Note: the PDK is modified. The flow below ran on IHP SG13G2 with a modified .lib file, in which the cells' delays, pin capacitances and power were randomly rescaled. The results are therefore not those of the original IHP SG13G2. The other PDK files (.lef, .gds, wire RC) are unchanged.

File: config.mk
export PLATFORM = ihp-sg13g2
export DESIGN_NAME = mult_arb
export DESIGN_NICKNAME = d
export VERILOG_FILES = /design/src/rtl/mult_arb.sv
export SDC_FILE = /design/constraint.sdc
export NUM_CORES = 1
export LEC_CHECK = 0
export ABC_CLOCK_PERIOD_IN_PS = 1450
export BUFFER_PORTS_ARGS = -buffer_cell sg13g2_buf_4
export CAP_MARGIN = 0
export CORE_UTILIZATION = 35
export DETAILED_ROUTE_END_ITERATION = 6
export GPL_ROUTABILITY_DRIVEN = 1
export LIB_FILES = /design/modified/sg13g2_stdcell_typ_1p20V_25C.lib
export PLACE_DENSITY_LB_ADDON = 0.3
export SYNTH_ARGS = -nofsm -noshare
export SYNTH_HDL_FRONTEND = slang
export SYNTH_SLANG_ARGS = --single-unit
export TNS_END_PERCENT = 1
File: constraint.sdc
create_clock -name clk -period 1.45 [get_ports clk]
set_clock_uncertainty 0.1 [all_clocks]
set_input_delay 0.29 -clock clk [delete_from_list [all_inputs] [get_ports clk]]
set_output_delay 0.29 -clock clk [all_outputs]
set_load 0.02 [all_outputs]
File: src/rtl/mult_arb.sv
// mult_arb: two-requester round-robin front end for a shared 4x4 shift-add
// multiplier. It accepts one operand pair at a time, holds the operands on
// m_a/m_b, pulses m_init, waits for m_done and hands the product back to the
// requester that owns the operation. A watchdog turns a hung operation into
// an error result so a dead multiplier can never wedge the requesters.
module mult_arb #(
  parameter int TIMEOUT = 32
) (
  input  logic       clk,
  input  logic       rst,

  input  logic       req0_valid,
  input  logic [3:0] req0_a,
  input  logic [3:0] req0_b,
  output logic       req0_ready,

  input  logic       req1_valid,
  input  logic [3:0] req1_a,
  input  logic [3:0] req1_b,
  output logic       req1_ready,

  output logic       res0_valid,
  output logic [7:0] res0_pp,
  output logic       res0_err,

  output logic       res1_valid,
  output logic [7:0] res1_pp,
  output logic       res1_err,

  output logic       m_init,
  output logic [3:0] m_a,
  output logic [3:0] m_b,
  input  logic       m_done,
  input  logic [7:0] m_pp,

  output logic       busy
);

  localparam logic [7:0] TIMEOUT_V = 8'(TIMEOUT);

  typedef enum logic [2:0] {
    S_IDLE,
    S_LAUNCH,
    S_WAIT,
    S_RESULT,
    S_RELEASE,
    S_ABORT
  } state_t;

  state_t     state_q, state_d;
  logic       last_grant_q, last_grant_d;
  logic       owner_q, owner_d;
  logic [3:0] a_q, a_d;
  logic [3:0] b_q, b_d;
  logic [7:0] timer_q, timer_d;

  logic       res0_valid_q, res0_valid_d;
  logic [7:0] res0_pp_q, res0_pp_d;
  logic       res0_err_q, res0_err_d;
  logic       res1_valid_q, res1_valid_d;
  logic [7:0] res1_pp_q, res1_pp_d;
  logic       res1_err_q, res1_err_d;

  logic       grant0, grant1;
  logic       accept;
  logic [7:0] timer_inc;
  logic       timeout_hit;
  logic       post_result;
  logic [7:0] post_pp;
  logic       post_err;

  // Round-robin pick in IDLE; a lingering m_done from the last operation blocks everyone.
  always_comb begin
    grant0 = 1'b0;
    grant1 = 1'b0;
    if (state_q == S_IDLE && !m_done) begin
      if (req0_valid && req1_valid) begin
        if (last_grant_q) begin
          grant0 = 1'b1;
        end else begin
          grant1 = 1'b1;
        end
      end else if (req0_valid) begin
        grant0 = 1'b1;
      end else if (req1_valid) begin
        grant1 = 1'b1;
      end
    end
  end

  assign accept = grant0 | grant1;

  // Watchdog arithmetic: abort once the count would reach TIMEOUT, saturating at 255.
  always_comb begin
    timer_inc   = (timer_q == 8'hFF) ? timer_q : timer_q + 8'd1;
    timeout_hit = (timer_inc >= TIMEOUT_V);
  end

  // Sequencer next state, operand capture, timer and the result to post this cycle.
  always_comb begin
    state_d      = state_q;
    last_grant_d = last_grant_q;
    owner_d      = owner_q;
    a_d          = a_q;
    b_d          = b_q;
    timer_d      = timer_q;
    post_result  = 1'b0;
    post_pp      = 8'd0;
    post_err     = 1'b0;

    case (state_q)
      S_IDLE: begin
        if (accept) begin
          owner_d      = grant1;
          last_grant_d = grant1;
          a_d          = grant1 ? req1_a : req0_a;
          b_d          = grant1 ? req1_b : req0_b;
          state_d      = S_LAUNCH;
        end
      end

      S_LAUNCH: begin
        timer_d = 8'd0;
        state_d = S_WAIT;
      end

      S_WAIT: begin
        timer_d = timer_inc;
        if (m_done) begin
          post_result = 1'b1;
          post_pp     = m_pp;
          state_d     = S_RESULT;
        end else if (timeout_hit) begin
          post_result = 1'b1;
          post_err    = 1'b1;
          state_d     = S_ABORT;
        end
      end

      S_RESULT: begin
        state_d = S_RELEASE;
      end

      S_RELEASE: begin
        if (!m_done) begin
          state_d = S_IDLE;
        end else begin
          timer_d = timer_inc;
          if (timeout_hit) begin
            post_result = 1'b1;
            post_err    = 1'b1;
            state_d     = S_ABORT;
          end
        end
      end

      S_ABORT: begin
        state_d = S_IDLE;
      end

      default: begin
        state_d = S_IDLE;
      end
    endcase
  end

  // Steer the posted result to the owner only; everything else is zero so outputs pulse cleanly.
  always_comb begin
    res0_valid_d = 1'b0;
    res0_pp_d    = 8'd0;
    res0_err_d   = 1'b0;
    res1_valid_d = 1'b0;
    res1_pp_d    = 8'd0;
    res1_err_d   = 1'b0;
    if (post_result) begin
      if (owner_q) begin
        res1_valid_d = 1'b1;
        res1_pp_d    = post_pp;
        res1_err_d   = post_err;
      end else begin
        res0_valid_d = 1'b1;
        res0_pp_d    = post_pp;
        res0_err_d   = post_err;
      end
    end
  end

  // Control state: FSM, arbitration history, owner and watchdog timer.
  always_ff @(posedge clk or negedge rst) begin
    if (!rst) begin
      state_q      <= S_IDLE;
      last_grant_q <= 1'b1;
      owner_q      <= 1'b0;
      timer_q      <= 8'd0;
    end else begin
      state_q      <= state_d;
      last_grant_q <= last_grant_d;
      owner_q      <= owner_d;
      timer_q      <= timer_d;
    end
  end

  // Operand latches: held until the next accept, never cleared on completion.
  always_ff @(posedge clk or negedge rst) begin
    if (!rst) begin
      a_q <= 4'd0;
      b_q <= 4'd0;
    end else begin
      a_q <= a_d;
      b_q <= b_d;
    end
  end

  // Registered result outputs for both requesters.
  always_ff @(posedge clk or negedge rst) begin
    if (!rst) begin
      res0_valid_q <= 1'b0;
      res0_pp_q    <= 8'd0;
      res0_err_q   <= 1'b0;
      res1_valid_q <= 1'b0;
      res1_pp_q    <= 8'd0;
      res1_err_q   <= 1'b0;
    end else begin
      res0_valid_q <= res0_valid_d;
      res0_pp_q    <= res0_pp_d;
      res0_err_q   <= res0_err_d;
      res1_valid_q <= res1_valid_d;
      res1_pp_q    <= res1_pp_d;
      res1_err_q   <= res1_err_d;
    end
  end

  assign req0_ready = grant0;
  assign req1_ready = grant1;
  assign res0_valid = res0_valid_q;
  assign res0_pp    = res0_pp_q;
  assign res0_err   = res0_err_q;
  assign res1_valid = res1_valid_q;
  assign res1_pp    = res1_pp_q;
  assign res1_err   = res1_err_q;
  assign m_init     = (state_q == S_LAUNCH);
  assign m_a        = a_q;
  assign m_b        = b_q;
  assign busy       = (state_q != S_IDLE);

endmodule

File: ihp-sg13g2_excerpts/config.mk
# Excerpt of ihp-sg13g2/config.mk
# A value set with ?= is a default, which the design's own settings replace.
export DONT_USE_CELLS += \
sg13g2_lgcp_1 \
sg13g2_sighold \
sg13g2_slgcp_1 \
sg13g2_dfrbp_2
export IO_PLACER_V ?= Metal2
export IO_PLACER_H ?= Metal3
export CORE_MARGIN ?= 17.5
export PLACE_DENSITY ?= 0.65
export MIN_ROUTING_LAYER    ?= Metal2
export MAX_ROUTING_LAYER    ?= Metal5
File: ihp-sg13g2_excerpts/tech.lef
# Excerpt of ihp-sg13g2/lef/sg13g2_tech.lef
LAYER Metal2
  TYPE ROUTING ;
  DIRECTION VERTICAL ;
  PITCH 0.48 ;
  WIDTH 0.20 ;
END Metal2
LAYER Metal3
  TYPE ROUTING ;
  DIRECTION HORIZONTAL ;
  PITCH 0.42 ;
  WIDTH 0.20 ;
END Metal3
LAYER Metal4
  TYPE ROUTING ;
  DIRECTION VERTICAL ;
  PITCH 0.48 ;
  WIDTH 0.20 ;
END Metal4
LAYER Metal5
  TYPE ROUTING ;
  DIRECTION HORIZONTAL ;
  PITCH 0.42 ;
  WIDTH 0.20 ;
END Metal5
# Excerpt of ihp-sg13g2/lef/sg13g2_stdcell.lef
SITE CoreSite
  CLASS CORE ;
  SIZE 0.48 BY 3.78 ;
END CoreSite
File: ihp-sg13g2_excerpts/setRC.tcl
# Excerpt of ihp-sg13g2/setRC.tcl
# Resistance in kohm and capacitance in pF, per um of wire. Final timing uses extracted values instead.
set_layer_rc -layer Metal2 -resistance 2.53519E-03 -capacitance 1.69121E-04
set_layer_rc -layer Metal3 -resistance 1.54329E-03 -capacitance 1.82832E-04
set_layer_rc -layer Metal4 -resistance 6.31424E-04 -capacitance 1.66454E-04
set_layer_rc -layer Metal5 -resistance 6.84051E-04 -capacitance 8.57431E-05
set_wire_rc -signal -resistance 2.07259E-03 -capacitance 1.73072E-04
set_wire_rc -clock -resistance 2.48603E-03 -capacitance 1.44812E-04
File: ihp-sg13g2_excerpts/modified/cells.lib
/* modified .lib: these are not the original PDK's values */
/* An excerpt, not the whole library; the values are the modified ones that the flow read. It holds,
   for a selection of cell families, the type with the most total area after synthesis of the first
   run. Some cells of the worst setup path after layout of the first run are included. Delay tables
   are given for some arcs of that path, cut to the rows and columns near its slews and loads.
   Further tables are examples, with their first few index points only. Everything else is left out.
   */
/* /design/modified/sg13g2_stdcell_typ_1p20V_25C.lib (modified) */
library (sg13g2_stdcell_typ_1p20V_25C) {
  delay_model : table_lookup;
  capacitive_load_unit (1,pf);
  leakage_power_unit : "1pW";
  time_unit : "1ns";
  voltage_unit : "1V";
  nom_voltage : 1.2;
  power_lut_template (POWER_7x7ds1) {
    variable_1 : input_transition_time;
    variable_2 : total_output_net_capacitance;
  }
  lu_table_template (TIMING_DELAY_7x7ds1) {
    variable_1 : input_net_transition;
    variable_2 : total_output_net_capacitance;
  }
  power_lut_template (passive_POWER_7x1ds1) {
    variable_1 : input_transition_time;
  }
  cell (sg13g2_a22oi_1) {
    area : 10.8486;
    cell_leakage_power : 137.476;
    pin (Y) {
      direction : "output";
      function : "!((A1*A2)+(B1*B2))";
      timing () {
        related_pin : "A1";
        timing_sense : negative_unate;
        timing_type : combinational;
        cell_rise (TIMING_DELAY_7x7ds1) {
          index_1 ("0.0186, 0.0966, 0.174");
          index_2 ("0.001, 0.0234");
          values ( \
            "0.0529938, 0.181839", \
            "0.0803874, 0.214479", \
            "0.0966775, 0.241647" \
          );
        }
      }
    }
    pin (A1) {
      direction : "input";
      capacitance : 0.00304154;
    }
    pin (A2) {
      direction : "input";
      capacitance : 0.00303378;
    }
    pin (B1) {
      direction : "input";
      capacitance : 0.00297711;
    }
    pin (B2) {
      direction : "input";
      capacitance : 0.00295508;
    }
  }
  cell (sg13g2_and2_1) {
    area : 9.072;
    cell_leakage_power : 67.4289;
    pin (X) {
      direction : "output";
      function : "(A*B)";
      internal_power () {
        related_pin : "B";
        rise_power (POWER_7x7ds1) {
          index_1 ("0.0186, 0.0966");
          index_2 ("0.001, 0.0234");
          values ( \
            "0.00595971, 0.00626666", \
            "0.00577168, 0.00604646" \
          );
        }
      }
    }
    pin (A) {
      direction : "input";
      capacitance : 0.00244086;
    }
    pin (B) {
      direction : "input";
      capacitance : 0.00243468;
    }
  }
  cell (sg13g2_and3_1) {
    area : 12.7008;
    pin (X) {
      direction : "output";
      function : "(A*B*C)";
      timing () {
        related_pin : "A";
        timing_sense : positive_unate;
        timing_type : combinational;
        cell_rise (TIMING_DELAY_7x7ds1) {
          index_1 ("0.174, 0.3294");
          index_2 ("0.001, 0.0234, 0.039");
          values ( \
            "0.162231, 0.249202, 0.298788", \
            "0.199868, 0.289434, 0.339112" \
          );
        }
      }
    }
    pin (A) {
      direction : "input";
      capacitance : 0.00243429;
    }
    pin (B) {
      direction : "input";
      capacitance : 0.00241383;
    }
    pin (C) {
      direction : "input";
      capacitance : 0.00242158;
    }
  }
  cell (sg13g2_buf_2) {
    area : 9.072;
    cell_leakage_power : 119.82;
    pin (X) {
      direction : "output";
      function : "A";
    }
    pin (A) {
      direction : "input";
      capacitance : 0.00293357;
    }
  }
  cell (sg13g2_buf_4) {
    area : 14.5152;
    pin (X) {
      direction : "output";
      function : "A";
      timing () {
        related_pin : "A";
        timing_sense : positive_unate;
        timing_type : combinational;
        cell_rise (TIMING_DELAY_7x7ds1) {
          index_1 ("0.0186, 0.0966");
          index_2 ("0.001, 0.0936");
          values ( \
            "0.0992078, 0.205061", \
            "0.157587, 0.265096" \
          );
        }
      }
    }
    pin (A) {
      direction : "input";
      capacitance : 0.00414641;
    }
  }
  cell (sg13g2_dfrbpq_1) {
    area : 48.9888;
    cell_leakage_power : 260.363;
    pin (Q) {
      direction : "output";
      function : "IQ";
    }
    pin (CLK) {
      direction : "input";
      capacitance : 0.00285277;
      internal_power () {
        rise_power (passive_POWER_7x1ds1) {
          index_1 ("0.0186, 0.0966");
          values ( \
            "0.00651761, 0.00628969" \
          );
        }
      }
    }
    pin (D) {
      direction : "input";
      capacitance : 0.00146221;
    }
    pin (RESET_B) {
      direction : "input";
      capacitance : 0.00523926;
    }
    ff (IQ,IQN) {
      clear : "RESET_B'";
      clocked_on : "CLK";
      next_state : "D";
    }
  }
  cell (sg13g2_dfrbpq_2) {
    area : 50.8032;
    pin (Q) {
      direction : "output";
      function : "IQ";
      timing () {
        related_pin : "CLK";
        timing_sense : non_unate;
        timing_type : rising_edge;
        cell_fall (TIMING_DELAY_7x7ds1) {
          index_1 ("0.0186, 0.0966");
          index_2 ("0.001, 0.0468");
          values ( \
            "0.151784, 0.208544", \
            "0.185979, 0.242673" \
          );
        }
      }
    }
    pin (CLK) {
      direction : "input";
      capacitance : 0.00286243;
    }
    pin (D) {
      direction : "input";
      capacitance : 0.00146598;
    }
    pin (RESET_B) {
      direction : "input";
      capacitance : 0.00528464;
    }
    ff (IQ,IQN) {
      clear : "RESET_B'";
      clocked_on : "CLK";
      next_state : "D";
    }
  }
  cell (sg13g2_inv_1) {
    area : 5.4432;
    cell_leakage_power : 45.3623;
    pin (Y) {
      direction : "output";
      function : "!(A)";
      timing () {
        related_pin : "A";
        timing_sense : negative_unate;
        timing_type : combinational;
        cell_rise (TIMING_DELAY_7x7ds1) {
          index_1 ("0.0186, 0.0966, 0.174");
          index_2 ("0.001, 0.0234");
          values ( \
            "0.0318753, 0.13159", \
            "0.0617418, 0.197437", \
            "0.0766619, 0.249597" \
          );
        }
      }
    }
    pin (A) {
      direction : "input";
      capacitance : 0.00326889;
    }
  }
  cell (sg13g2_nand2_1) {
    area : 7.2576;
    cell_leakage_power : 84.4954;
    pin (Y) {
      direction : "output";
      function : "!(A*B)";
      timing () {
        related_pin : "A";
        timing_sense : negative_unate;
        timing_type : combinational;
        cell_rise (TIMING_DELAY_7x7ds1) {
          index_1 ("0.0186, 0.0966");
          index_2 ("0.001, 0.0234, 0.039");
          values ( \
            "0.0247626, 0.0946777, 0.141805", \
            "0.0476391, 0.141169, 0.189977" \
          );
        }
      }
      internal_power () {
        related_pin : "B";
        rise_power (POWER_7x7ds1) {
          index_1 ("0.0186, 0.0966");
          index_2 ("0.001, 0.0234");
          values ( \
            "0.0020716, 0.00222829", \
            "0.00190959, 0.00208372" \
          );
        }
      }
    }
    pin (A) {
      direction : "input";
      capacitance : 0.00317452;
    }
    pin (B) {
      direction : "input";
      capacitance : 0.00327593;
    }
  }
  cell (sg13g2_nor3_1) {
    area : 9.072;
    cell_leakage_power : 73.2148;
    pin (Y) {
      direction : "output";
      function : "!(A+B+C)";
    }
    pin (A) {
      direction : "input";
      capacitance : 0.00258944;
    }
    pin (B) {
      direction : "input";
      capacitance : 0.00259914;
    }
    pin (C) {
      direction : "input";
      capacitance : 0.00249293;
    }
  }
  cell (sg13g2_nor4_2) {
    area : 21.7728;
    pin (Y) {
      direction : "output";
      function : "!(A+B+C+D)";
      timing () {
        related_pin : "B";
        timing_sense : negative_unate;
        timing_type : combinational;
        cell_rise (TIMING_DELAY_7x7ds1) {
          index_1 ("0.0186, 0.0966, 0.174");
          index_2 ("0.001, 0.0468");
          values ( \
            "0.11385, 0.407894", \
            "0.140996, 0.436462", \
            "0.158664, 0.459182" \
          );
        }
      }
    }
    pin (A) {
      direction : "input";
      capacitance : 0.00495264;
    }
    pin (B) {
      direction : "input";
      capacitance : 0.00491676;
    }
    pin (C) {
      direction : "input";
      capacitance : 0.00487797;
    }
    pin (D) {
      direction : "input";
      capacitance : 0.00475921;
    }
  }
  cell (sg13g2_o21ai_1) {
    area : 9.072;
    cell_leakage_power : 101.312;
    pin (Y) {
      direction : "output";
      function : "!((A1+A2)*B1)";
      timing () {
        related_pin : "A1";
        timing_sense : negative_unate;
        timing_type : combinational;
        cell_rise (TIMING_DELAY_7x7ds1) {
          index_1 ("0.0186, 0.0966");
          index_2 ("0.001, 0.0234, 0.039");
          values ( \
            "0.0995938, 0.333204, 0.493166", \
            "0.142069, 0.381488, 0.541871" \
          );
        }
      }
    }
    pin (A1) {
      direction : "input";
      capacitance : 0.00340527;
    }
    pin (A2) {
      direction : "input";
      capacitance : 0.00337401;
    }
    pin (B1) {
      direction : "input";
      capacitance : 0.00324173;
    }
  }
  cell (sg13g2_or3_1) {
    area : 12.7008;
    cell_leakage_power : 63.4;
    pin (X) {
      direction : "output";
      function : "(A+B+C)";
      timing () {
        related_pin : "A";
        timing_sense : positive_unate;
        timing_type : combinational;
        cell_rise (TIMING_DELAY_7x7ds1) {
          index_1 ("0.0186, 0.0966, 0.174");
          index_2 ("0.001, 0.0234, 0.039");
          values ( \
            "0.0955435, 0.195652, 0.260342", \
            "0.156054, 0.256746, 0.321378", \
            "0.197194, 0.299502, 0.364077" \
          );
        }
      }
    }
    pin (A) {
      direction : "input";
      capacitance : 0.00280177;
    }
    pin (B) {
      direction : "input";
      capacitance : 0.00272984;
    }
    pin (C) {
      direction : "input";
      capacitance : 0.00259533;
    }
  }
}
# results with the modified .lib
**After elaboration in Yosys (flattened, before gate mapping)**

Cells that the tools add are included.
W data, S select, Z words.

- Register bits after elaboration: 41
- Output and inout bits: 32
- Input bits: 29
- Word-level logic and storage cells: 69

- Bitwise operators: 1
- Add/subtract/negate cells: 1
- Eq/ne operators: 7
- Mux-type cells: 39
- Reductions and logical operators: 8
- Magnitude comparators: 1

Operator list:

| cell | count |
|---|---|
| $mux W8 | 8 |
| $pmux W8 S3 | 1 |
| $mux W1 | 21 |
| $pmux W3 S5 | 1 |
| $mux W3 | 4 |
| $add A8 B1 Y8 const B | 1 |
| $eq A8 B8 Y1 const B | 1 |
| $ge A8 B6 Y1 const B | 1 |
| $mux W4 | 2 |
| $eq A3 B2 Y1 const B | 2 |
| $reduce_bool A3 Y1 | 2 |
| $ne A2 B2 Y1 const B | 2 |
| $pmux W1 S2 | 2 |
| $reduce_and A2 Y1 | 2 |
| $eq A3 B1 Y1 const B | 1 |
| $eq A3 B3 Y1 const B | 1 |
| $logic_not A3 Y1 | 1 |
| $logic_and A1 B1 Y1 | 2 |
| $logic_not A1 Y1 | 1 |
| $or A1 B1 Y1 | 1 |

**Longest topological paths before layout**

Gate-level depths: netlist of the first run.

- Depth in word-level cells: 8
- Depth in mapped cells: 5
- Mapped depth without buffers: 4

**Least setup slack after synthesis of the first run**

No wires, ideal clock.

- Kind: input to output
- From: input m_done
- To: output req0_ready
- Data arrival time: 0.821 ns
- Buffers on the path: 1
- Stages: 3
- Required time: 1.060 ns
- Setup slack: 0.239 ns
- Cell sequence: nor4_2 and3_1 buf_2

- Longest elaborated chain between the ends: 3

Ends and longest elaborated chain:

| item | RTL line | text |
|---|---|---|
| from (decl) | 33 | `input logic m_done,` |
| $logic_not A1 Y1 | n/a |  |
| $logic_and A1 B1 Y1 | 76 | `if (state_q == S_IDLE && !m_done) begin` |
| $mux W1 | 76 |  |
| to (decl) | 15 | `output logic req0_ready,` |

No other way between the ends.

**Worst setup path in the final report of the first run**

- From: register state_q[2]
- To: output req0_ready

- Longest elaborated chain between the ends: 3

Ends and longest elaborated chain:

| item | RTL line | text |
|---|---|---|
| from (decl) | 50 | `state_t state_q, state_d;` |
| from (signal assigned) | 196 | `state_q <= state_d;` |
| $logic_not A3 Y1 | 76 |  |
| $logic_and A1 B1 Y1 | 76 |  |
| $mux W1 | 76 |  |

No other way between the ends.

**Cells and area after synthesis of the first run, for the excerpt's cell types**

Cells by type:

| cell type | count | area of all instances (µm²) |
|---|---|---|
| dfrbpq_1 | 41 | 2,008.5 |
| nand2_1 | 25 | 181.4 |
| and2_1 | 18 | 163.3 |
| a22oi_1 | 9 | 97.6 |
| nor3_1 | 8 | 72.6 |
| o21ai_1 | 8 | 72.6 |
| inv_1 | 8 | 43.5 |
| and3_1 | 3 | 38.1 |
| buf_2 | 3 | 27.2 |
| nor4_2 | 1 | 21.8 |
| or3_1 | 1 | 12.7 |
| types not in the excerpt (14) | 40 | 413.7 |
| all cells | 165 | 3,153.1 |

**Worst setup path after layout of the first run, arc by arc**

Loads are pin plus wire capacitance. Wire resistance can move a delay away from a plain table lookup.

- Kind: register to output
- Launch clock arrival: 0.3360 ns

Arcs:

| cell type | pins | edge in and out | wire delay to the input (ns) | input slew (ns) | fanout | load (pF) | cell delay (ns) |
|---|---|---|---|---|---|---|---|
| dfrbpq_2 | CLK -> Q | rise -> fall | 0.0000 | 0.0610 | 3 | 0.0158 | 0.1885 |
| nor4_2 | B -> Y | fall -> rise | 0.0003 | 0.0338 | 4 | 0.0198 | 0.2400 |
| and3_1 | A -> X | rise -> rise | 0.0004 | 0.2340 | 2 | 0.0107 | 0.2147 |
| buf_4 | A -> X | rise -> rise | 0.0001 | 0.0718 | 1 | 0.0235 | 0.1649 |

- Data arrival time: 1.1453 ns
- Required time: 1.0600 ns
- Setup slack: -0.0853 ns

# results with the modified .lib
==> reports/qor.txt, run 1 <==
FF-to-FF setup slack: 0.13 ns
Reg area: 2019 um^2
largest net degree at the start of global routing: 9
Cells after Synth: 165
placed cell area: 4104 um^2
Max-Cap Viols: 0
Top-Level Pins: 61
Die W: 129.9 um
startpoint type of the worst setup path: flop
Clock Latency Late Sink: 0.34 ns
GR Overflow Total: 0
critical path type: flop to primary output
n_taps: 0
die area: 16880 um^2
Final min period: 1.535 ns
ratio of cells with drive above 1 in the final layout: 0.3511
worst path arrival time: 1.15 ns
Hold Path Class: input port to flop
Worst Setup End Kind: primary output
multi-input logic area: 1071 um^2
max incr delay on CP: 0.24 ns
Final ANT Viol Nets: 0
fillers: 483
row count: 24
Reg clk slew, reported paths: 0.06 ns
post-DP HPWL: 4.841 mm
CP Data Required Time: 1.06 ns
CTS tree: done
clock root buffer: buf_4
Fmax: 651.3 MHz
antenna violations before repair: 0
fin. max-slew vios: 0
worst path bufs/invs: 1
Overall Global Routing Usage: 0.05335
Pre-antenna DRT Iters: 4
HP Start: m_pp[3]
run status: finished with violations
Die Y: 129.9 um
layout net count: 286
Final Hold Viols: 0
Metal3 GRT Util: 0.08602
routed vias: 1445
crit-path max FO: 4
Metal4 GRT Util: 0
Tightest Pin Transition: 0.4024 ns
Yosys warning count: 1
pins over their fanout limit: 0
# DRC: 0
grt peak-use layer: Metal2
clk sinks: 41
max_slew headroom: 0.8395
failing checks: negative setup slack
I/O Buffers: 60
RSZ-0062 raised after global routing: yes
Leak: 0.1796 uW
Tcrit/Tclk final: 1.059
H-tree levels: 3
Initial Util: 0.3676
Post-Syn Nets: 194
Post-Syn Area: 3153 um^2
delay-heaviest family, CP: simple AND/OR/NAND/NOR gates
GP Congestion: 0.5710
P per Cell Area: 585.3 nW/um^2
final setup vio count: 4
Worst Setup SP: state_q[2]$_DFFE_PN0P_
ant diodes: 0
first-pass GRT wire length: 9.921 mm
Seq cells post-synth: 41
CP Cell Sequence: nor4_2 -> and3_1 -> buf_4
Clock Tree Buf Depth: 2
post-route setup slack: -0.08534 ns
Worst VDD drop: 3.536 mV
DRT iter0 DRCs: 74
Worst path slowest cell: nor4_2
Netlist cell types: 25
final wirelength: 6.304 mm
CTS Buf Count: 9
Pwr Total: 2619 uW
cell area after layout: 4474 um^2
Avg Inst Size Synth: 19.11 um^2
WL/cell: 24.06 um
R2R Path Start: timer_q[0]$_DFFE_PN0P_
vias in the first global route: 1516
Area growth syn-to-layout: 41.89%
CORE AREA: 8578 um^2
Metal2 GRT Util: 0.1333
Via density: 5.515
post-synthesis sequential area ratio: 0.6370
[routing by layer]
| layer | up-vias | wire length, um |
|---|---|---|
| Metal1 | 796 | - |
| Metal2 | 643 | 3388 |
| Metal4 | 0 | 34 |
| Metal3 | 6 | 2881 |
| Metal5 | - | 0 |
[cell usage in the layout, fill, tap and decap left out, drive strengths merged]
master       instances
and2                18
a21o                 2
nand2               25
nand2b               5
nand3b               1
or2                  1
a21oi               10
nor2b                1
inv                  8
and4                 4
nor4                 2
and3                 3
dlygate4sd3          7
o21ai                8
or3                  1
nor2                 6
buf                 94
dfrbpq              41
nand3                4
nor3                 9
a221oi               3
a22oi                9
[sequential cells by signal, summed over array words and instances (netlist names)]
register,count
res1_pp,8
res0_pp,8
state_q,3
res1_valid,1
last_grant_q,1
owner_q,1
res0_valid,1
res0_err,1
res1_err,1
m_b,4
m_a,4
timer_q,8
[final timing paths]
| kind | cells after the start | endpoint |
|---|---|---|
| setup / recovery | 3 | req0_ready |
| hold / removal | 2 | res0_pp[3]$_DFF_PN0_ |
| setup reg to reg | 4 | state_q[1]$_DFFE_PN0P_ |
| hold reg to reg | 2 | m_b[2]$_DFFE_PN0P_ |
| max in group asynchronous | 2 | state_q[1]$_DFFE_PN0P_ |
| min in group asynchronous | 2 | timer_q[0]$_DFFE_PN0P_ |
[through the flow]
| step | utilization | worst slack (ns) | std cells | hold slack, ns | TNS, ns |
|---|---|---|---|---|---|
| 4_1_cts | 0.5070 | -0.1121 | 255 | 0.01514 | -0.3240 |
| 2_1_floorplan | - | 0.2393 | 165 | 0.1607 | 0 |
| 3_3_place_gp | 0.4784 | 0.06050 | 236 | 0.1684 | 0 |
| 3_5_place_dp | 0.4784 | 0.01099 | 236 | 0.1713 | 0 |
| 5_1_grt | 0.5216 | -0.1806 | 262 | 0.001357 | -0.6651 |
| 6_report | 0.5216 | -0.08534 | 262 | 0.02985 | -0.1805 |
[cell usage after synthesis]
master / count / area, um^2
a21o_1: 2 / 25.40
a21oi_1: 9 / 81.65
a21oi_2: 1 / 14.52
a221oi_1: 3 / 43.55
a22oi_1: 9 / 97.64
and2_1: 18 / 163.3
and3_1: 3 / 38.10
and4_1: 4 / 58.06
buf_1: 1 / 7.258
buf_2: 3 / 27.22
dfrbpq_1: 41 / 2009
inv_1: 8 / 43.55
nand2_1: 25 / 181.4
nand2b_1: 5 / 45.36
nand3_1: 4 / 36.29
nand3b_1: 1 / 12.70
nor2_1: 6 / 43.55
nor2b_1: 1 / 9.072
nor3_1: 8 / 72.58
nor3_2: 1 / 16.33
nor4_1: 1 / 10.89
nor4_2: 1 / 21.77
o21ai_1: 8 / 72.58
or2_1: 1 / 9.072
or3_1: 1 / 12.70
[layout make-up]
| type | count | share of cell area |
|---|---|---|
| multi-input cells | 112 | 0.2393 |
| clock buffers | 16 | 0.04339 |
| repair buffers | 85 | 0.2551 |
| flip-flops and latches | 41 | 0.4513 |
| inverters | 8 | 0.01095 |
[cell families after synthesis]
group,share of synthesized area
AO/OA/AOI/OAI,0.1063
buffers and inverters,0.02474
flip-flops,0.6370
AND/OR/NAND/NOR,0.2319
[repair_timing]
| action | in CTS | in global routing |
|---|---|---|
| hold endpoints to repair | 0 | 9 |
| pin swaps | 3 | 1 |
| hold buffers | 0 | 7 |
| resized for setup | 7 | 6 |
| setup buffers | 3 | 0 |
| setup endpoints to repair | 4 | 16 |
[report_power, final]
group          internal, uW  total, uW  switching, uW
combinational           365        893            528
clock                   206        464            257
sequential             1130       1260            128
(Power assumes the default switching activity.)
==> inputs of run 2 (changes only) <==
--- a/config.mk
+++ b/config.mk
@@ -10,2 +10,3 @@
 export CAP_MARGIN = 0
+export CORE_MARGIN = 20
 export CORE_UTILIZATION = 35
==> constraint.sdc (replaced) <==
create_clock -name clk -period 1.45 [get_ports clk]
set_clock_uncertainty 0.1 [all_clocks]
set_input_delay 0.435 -clock clk [delete_from_list [all_inputs] [get_ports clk]]
set_output_delay 0.435 -clock clk [all_outputs]
set_load 0.02 [all_outputs]
# results with the modified .lib
==> run 2 against run 1 <==
Effect of this change: global-route usage is 0.35 points lower; largest cell class unchanged; flip-flop and latch count stayed put; critical endpoint unchanged; core utilization is 0.17 points higher; combinational power is 2% higher; highest routed layer unchanged; critical path depth is 1 higher; final cell count is 0.76% higher; clock power hardly changed; critical path type is now input port to primary output; the run still ends with negative setup slack unresolved; via count is 2.4% lower; register-to-register slack worse by 0.03 ns; power is 0.75% higher; first-iteration DRC count is 55% lower.
==> reports/qor.txt, run 2 (synthesis gave the netlist of run 1 again) <==
critical path type: input port to primary output
n_taps: 0
Clock Latency Late Sink: 0.33 ns
antenna violations before repair: 0
Final ANT Viol Nets: 0
CTS Buf Count: 9
Fin Hold WS: 0.1760 ns
crit-path max FO: 5
Tcrit/Tclk final: 1.114
Worst path slowest cell: and3_2
# DRC: 0
hold_buf cts: 0
CTS tree: done
Top-Level Pins: 61
Initial Util: 0.3676
Overall Global Routing Usage: 0.04986
Clock Tree Buf Depth: 2
Fmax: 619.3 MHz
CP Data Required Time: 0.92 ns
first-pass GRT wire length: 9.734 mm
final wirelength: 6.219 mm
max incr delay on CP: 0.22 ns
run status: finished with violations
delay-heaviest family, CP: simple AND/OR/NAND/NOR gates
P per Cell Area: 587.8 nW/um^2
H-tree levels: 3
Final Hold Viols: 0
routed vias: 1410
startpoint type of the worst setup path: input port
wire length on Metal4: 47 um
Area growth syn-to-layout: 42.35%
commonest non-fill, non-tap cells in the layout: buf_4, dfrbpq_1, nand2_1
clk sinks: 41
WL Metal2: 3.193 mm
Via density: 5.341
post-route setup slack: -0.1648 ns
failing checks: negative setup slack
Pre-antenna DRT Iters: 4
worst path bufs/invs: 2
vias in the first global route: 1544
max_slew headroom: 0.8322
fin. max-slew vios: 0
ratio of cells with drive above 1 in the final layout: 0.3485
row count: 24
I/O Buffers: 60
GP Congestion: 0.5753
largest net degree at the start of global routing: 9
Worst Setup End Kind: primary output
die area: 18200 um^2
worst path arrival time: 1.08 ns
layout net count: 288
WL Metal3: 2.978 mm
Leak: 0.1783 uW
Die Y: 134.9 um
dpl ws: -0.1296 ns
Reg clk slew, reported paths: 0.06 ns
Max-Cap Viols: 0
pins over their fanout limit: 0
clock root buffer: buf_4
RSZ-0062 raised after global routing: yes
final setup vio count: 4
CORE AREA: 8578 um^2
post-DP HPWL: 5.045 mm
Hold Path Class: input port to flop
commonest non-fill, non-tap cell in the layout: buf_4
GR Overflow Total: 0
WL/cell: 23.56 um
Final min period: 1.615 ns
CP Cell Sequence: buf_4 -> nor4_2 -> and3_2 -> buf_8
DRT iter0 DRCs: 33
Tightest Pin Transition: 0.4209 ns
Die W: 134.9 um
ant diodes: 0
Worst VDD drop: 4.797 mV
run 2: cell types whose count changed in the layout (fill, tap and decap cells not counted), moves of 3 or more:
cell	before	now
buf_1	14	20
buf_2	11	8
buf_8	2	6
dfrbpq_1	35	38
dfrbpq_2	6	3
dlygate4sd3_1	7	0
run 2: area by class of cell:
class / count / area, um^2
clock buffers: 16 / 194.1
fillers: 482 / 4090
inverters: 8 / 43.55
repair buffers: 87 / 1167
multi-input cells: 112 / 1071
flip-flops and latches: 41 / 2014
run 2: what timing repair did:
action	CTS	global route
endpoints found under the setup margin	4	5
setup buffers	3	0
pin swaps	3	2
resized for setup	4	4
run 2: layer usage:
layer,vias to the layer above,GRT usage,part of all wire
Metal5,-,0,0
Metal4,0,0,0.0076
Metal3,14,0.08620,0.48
Metal2,597,0.1167,0.51
Metal1,799,-,-
run 2: path summary, 6_finish.rpt:
path                                        start                endpoint  slack [ns]  cells past startpoint
setup reg to reg           timer_q[0]$_DFFE_PN0P_  state_q[1]$_DFFE_PN0P_        0.10                      4
hold / removal                            m_pp[2]    res1_pp[2]$_DFF_PN0_        0.18                      2
hold reg to reg                m_a[1]$_DFFE_PN0P_      m_a[1]$_DFFE_PN0P_        0.19                      2
setup / recovery                           m_done              req0_ready       -0.16                      4
min in group asynchronous                     rst    res0_pp[2]$_DFF_PN0_        0.26                      1
max in group asynchronous                     rst    res1_pp[1]$_DFF_PN0_        0.59                      2
run 2: where the power goes:
part | total, uW | internal (uW) | switching, uW
registers | 1260 | 1130 | 130
clock network | 465 | 206 | 258
logic | 913 | 388 | 525
run 2: worst reg2reg max path, stage delays in order, from the launching register on:
cell      delay [ns]
dfrbpq_1        0.22
nand3_1         0.16
o21ai_1         0.43
nor3_1          0.11
or3_1           0.23
run 2: stage by stage:
stage,TNS [ns],power [uW],instance area (um^2),utilization,cells
3_5_place_dp,-1.362,2182,4246,0.4949,245
6_report,-0.5348,2639,4489,0.5233,264
5_1_grt,-0.8817,2825,4489,0.5233,264
3_3_place_gp,-0.9682,2169,4246,0.4949,245
2_1_floorplan,-0.06774,1745,3164,-,165
4_1_cts,-0.6691,2669,4476,0.5218,264
==> inputs of run 3 (changes only) <==
- ABC_AREA: not set -> 1
# results with the modified .lib
==> run 3 against run 2 <==
Effect of this change: the run still ends with negative setup slack unresolved; worst setup slack worse by 0.073 ns; flip-flop and latch count stayed put; register-to-register slack worse by 0.11 ns; sequential share of layout area is 0.50 points lower; non-clock buffer count is 3 higher; first-iteration DRC count is 76% higher; clock power is 2% higher; clock-buffer cell count stayed put; fmax is 4.3% lower; core utilization is 0.32 points higher; synthesized cell count is 8.5% higher; final cell count is 6.8% higher.
==> reports/qor.txt, run 3 <==
run status: finished with violations
failing checks: negative setup slack
ant diodes: 0
Synth area leaders: dfrbpq_1, nand2_1, nor3_1, inv_1, nand3_1
# DRC: 0
leading area contributor after synthesis: dfrbpq_1
GR Overflow Total: 0
Avg Inst Size Synth: 17.85 um^2
Clock Tree Buf Depth: 2
P per Cell Area: 584.2 nW/um^2
Die W: 135.5 um
Final min period: 1.688 ns
DRT iter0 DRCs: 58
critical path type: input port to primary output
post-route setup slack: -0.2377 ns
WL/cell: 23.51 um
final setup vio count: 5
commonest cells in the synthesized netlist: dfrbpq_1, nand2_1, inv_1
Final Hold Viols: 0
Worst path slowest cell: nand3_1
Seq cells post-synth: 41
wire length on Metal4: 157 um
Tcrit/Tclk final: 1.164
final wirelength: 6.630 mm
Cells after Synth: 179
Clock Latency Late Sink: 0.35 ns
RSZ-0062 raised after global routing: yes
Fin Hold WS: 0.1907 ns
clk sinks: 41
Cells after DPL: 259
worst path arrival time: 1.15 ns
Post-Syn Area: 3195 um^2
top sig layer: Metal4
n_taps: 0
Area growth syn-to-layout: 42.08%
placed cell area: 4235 um^2
Sw Ratio: 0.3520
Via density: 5.160
max_slew headroom: 0.8721
vias in the first global route: 1529
pins over their fanout limit: 0
combinational share of power: 0.350
clock power share: 0.178
delay-heaviest family, CP: buffers and inverters
cell area after layout: 4540 um^2
fin cells: 282
Tightest Pin Transition: 0.3207 ns
startpoint type of the worst setup path: input port
Top-Level Pins: 61
Reg clk slew, reported paths: 0.07 ns
Max-Cap Viols: 0
commonest non-fill, non-tap cell in the layout: buf_4
most common cell in the netlist: dfrbpq_1
Netlist cell types: 21
worst path bufs/invs: 4
fin. max-slew vios: 0
layout net count: 306
Pint: 1718 uW
Initial Util: 0.3706
GP Congestion: 0.5443
CTS Buf Count: 9
row count: 24
CTS tree: done
Yosys warning count: 1
max incr delay on CP: 0.19 ns
Die Y: 135.5 um
die area: 18370 um^2
Post-Syn Nets: 208
Leak: 0.1751 uW
clock root buffer: buf_4
Worst Setup End Kind: primary output
first-pass GRT wire length: 10.05 mm
CP Cell Sequence: buf_4 -> inv_1 -> a21oi_1 -> nand3_1 -> inv_2 -> buf_8
ratio of cells with drive above 1 in the final layout: 0.3617
Hold Path Class: flop to flop
Fmax: 592.5 MHz
commonest non-fill, non-tap cells in the layout: buf_4, dfrbpq_1, nand2_1
WL Metal3: 2.562 mm
Setup TNS: -0.7822 ns
antenna violations before repair: 0
ys flop type: dfrbpq_1
switching power: 933.4 uW
post-synthesis sequential area ratio: 0.6286
Final ANT Viol Nets: 0
I/O Buffers: 60
top cell type's share of synthesized area: 0.6286
hold_buf cts: 0
CP Data Required Time: 0.92 ns
post-DP HPWL: 5.034 mm
Pre-antenna DRT Iters: 4
CORE AREA: 8622 um^2
H-tree levels: 3
register share of total power: 0.471
WL Metal2: 3.910 mm
largest net degree at the start of global routing: 9
crit-path max FO: 2
routed vias: 1455
Worst VDD drop: 6.445 mV
Overall Global Routing Usage: 0.05143
[run 3: area by class of cell]
cell class,count,area (um^2)
sequential,41,2014
fill,512,4082
inverter,25,152.4
timing repair buffer,90,1150
multi-input combinational,110,1029
clock buffer,16,194.1
[run 3: worst reg2reg max path: cells and delay by family (launching register included)]
kind	cells	stage delay [ns]
flops	1	0.19
compound gates	2	0.14
simple gates	2	0.33
buf+inv	5	0.58
[run 3: routing by layer]
layer   vias to the layer above  global-route usage
Metal5                        -                   0
Metal4                        0                   0
Metal3                       21             0.07389
Metal2                      612              0.1401
Metal1                      822                   -
[run 3: per-stage QoR]
stage                     setup slack [ns]    util  total power, uW
after detailed placement           -0.1902  0.4912             2167
final                              -0.2377  0.5265             2652
after CTS                          -0.2044  0.5204             2665
after global routing               -0.3317  0.5265             2850
after global placement             -0.1342  0.4912             2153
after floorplan                  -0.002609       -             1762
[run 3: logic make-up (layout without fill, tap and decap cells)]
kind of cell,count (synthesis),after routing,share of synthesized area
AOI/OAI and AO/OA,19,19,0.06357
xor gates and xnor gates,4,4,0.01817
DFF,41,41,0.6286
buffers and inverters,28,131,0.05281
and+or+nand+nor,87,87,0.2368
[run 3: final timing paths]
check | start | end | slack, ns | cells after the start
setup / recovery | req0_valid | req0_ready | -0.24 | 6
hold / removal | timer_q[6]$_DFFE_PN0P_ | timer_q[6]$_DFFE_PN0P_ | 0.19 | 2
setup reg to reg | state_q[2]$_DFFE_PN0P_ | m_b[2]$_DFFE_PN0P_ | -0.01 | 9
hold reg to reg | timer_q[6]$_DFFE_PN0P_ | timer_q[6]$_DFFE_PN0P_ | 0.19 | 2
max in group asynchronous | rst | res0_pp[4]$_DFF_PN0_ | 0.61 | 2
min in group asynchronous | rst | res0_pp[2]$_DFF_PN0_ | 0.22 | 1
[run 3: timing repair]
action | 4_1_cts | 5_1_grt
gates resized for setup | 6 | 9
setup endpoints to repair | 4 | 15
pin swaps | 2 | 7
hold endpoints to repair | 0 | 0
cloned | 0 | 0
setup buffers | 5 | 2
[run 3: power groups by stage]
stage	registers (uW)	clock network, uW	logic, uW
6_report	1250	473	929
5_1_grt	1280	534	1040
4_1_cts	1250	492	922
3_5_place_dp	1270	0	902
3_3_place_gp	1270	0	887
2_1_floorplan	1320	0	444
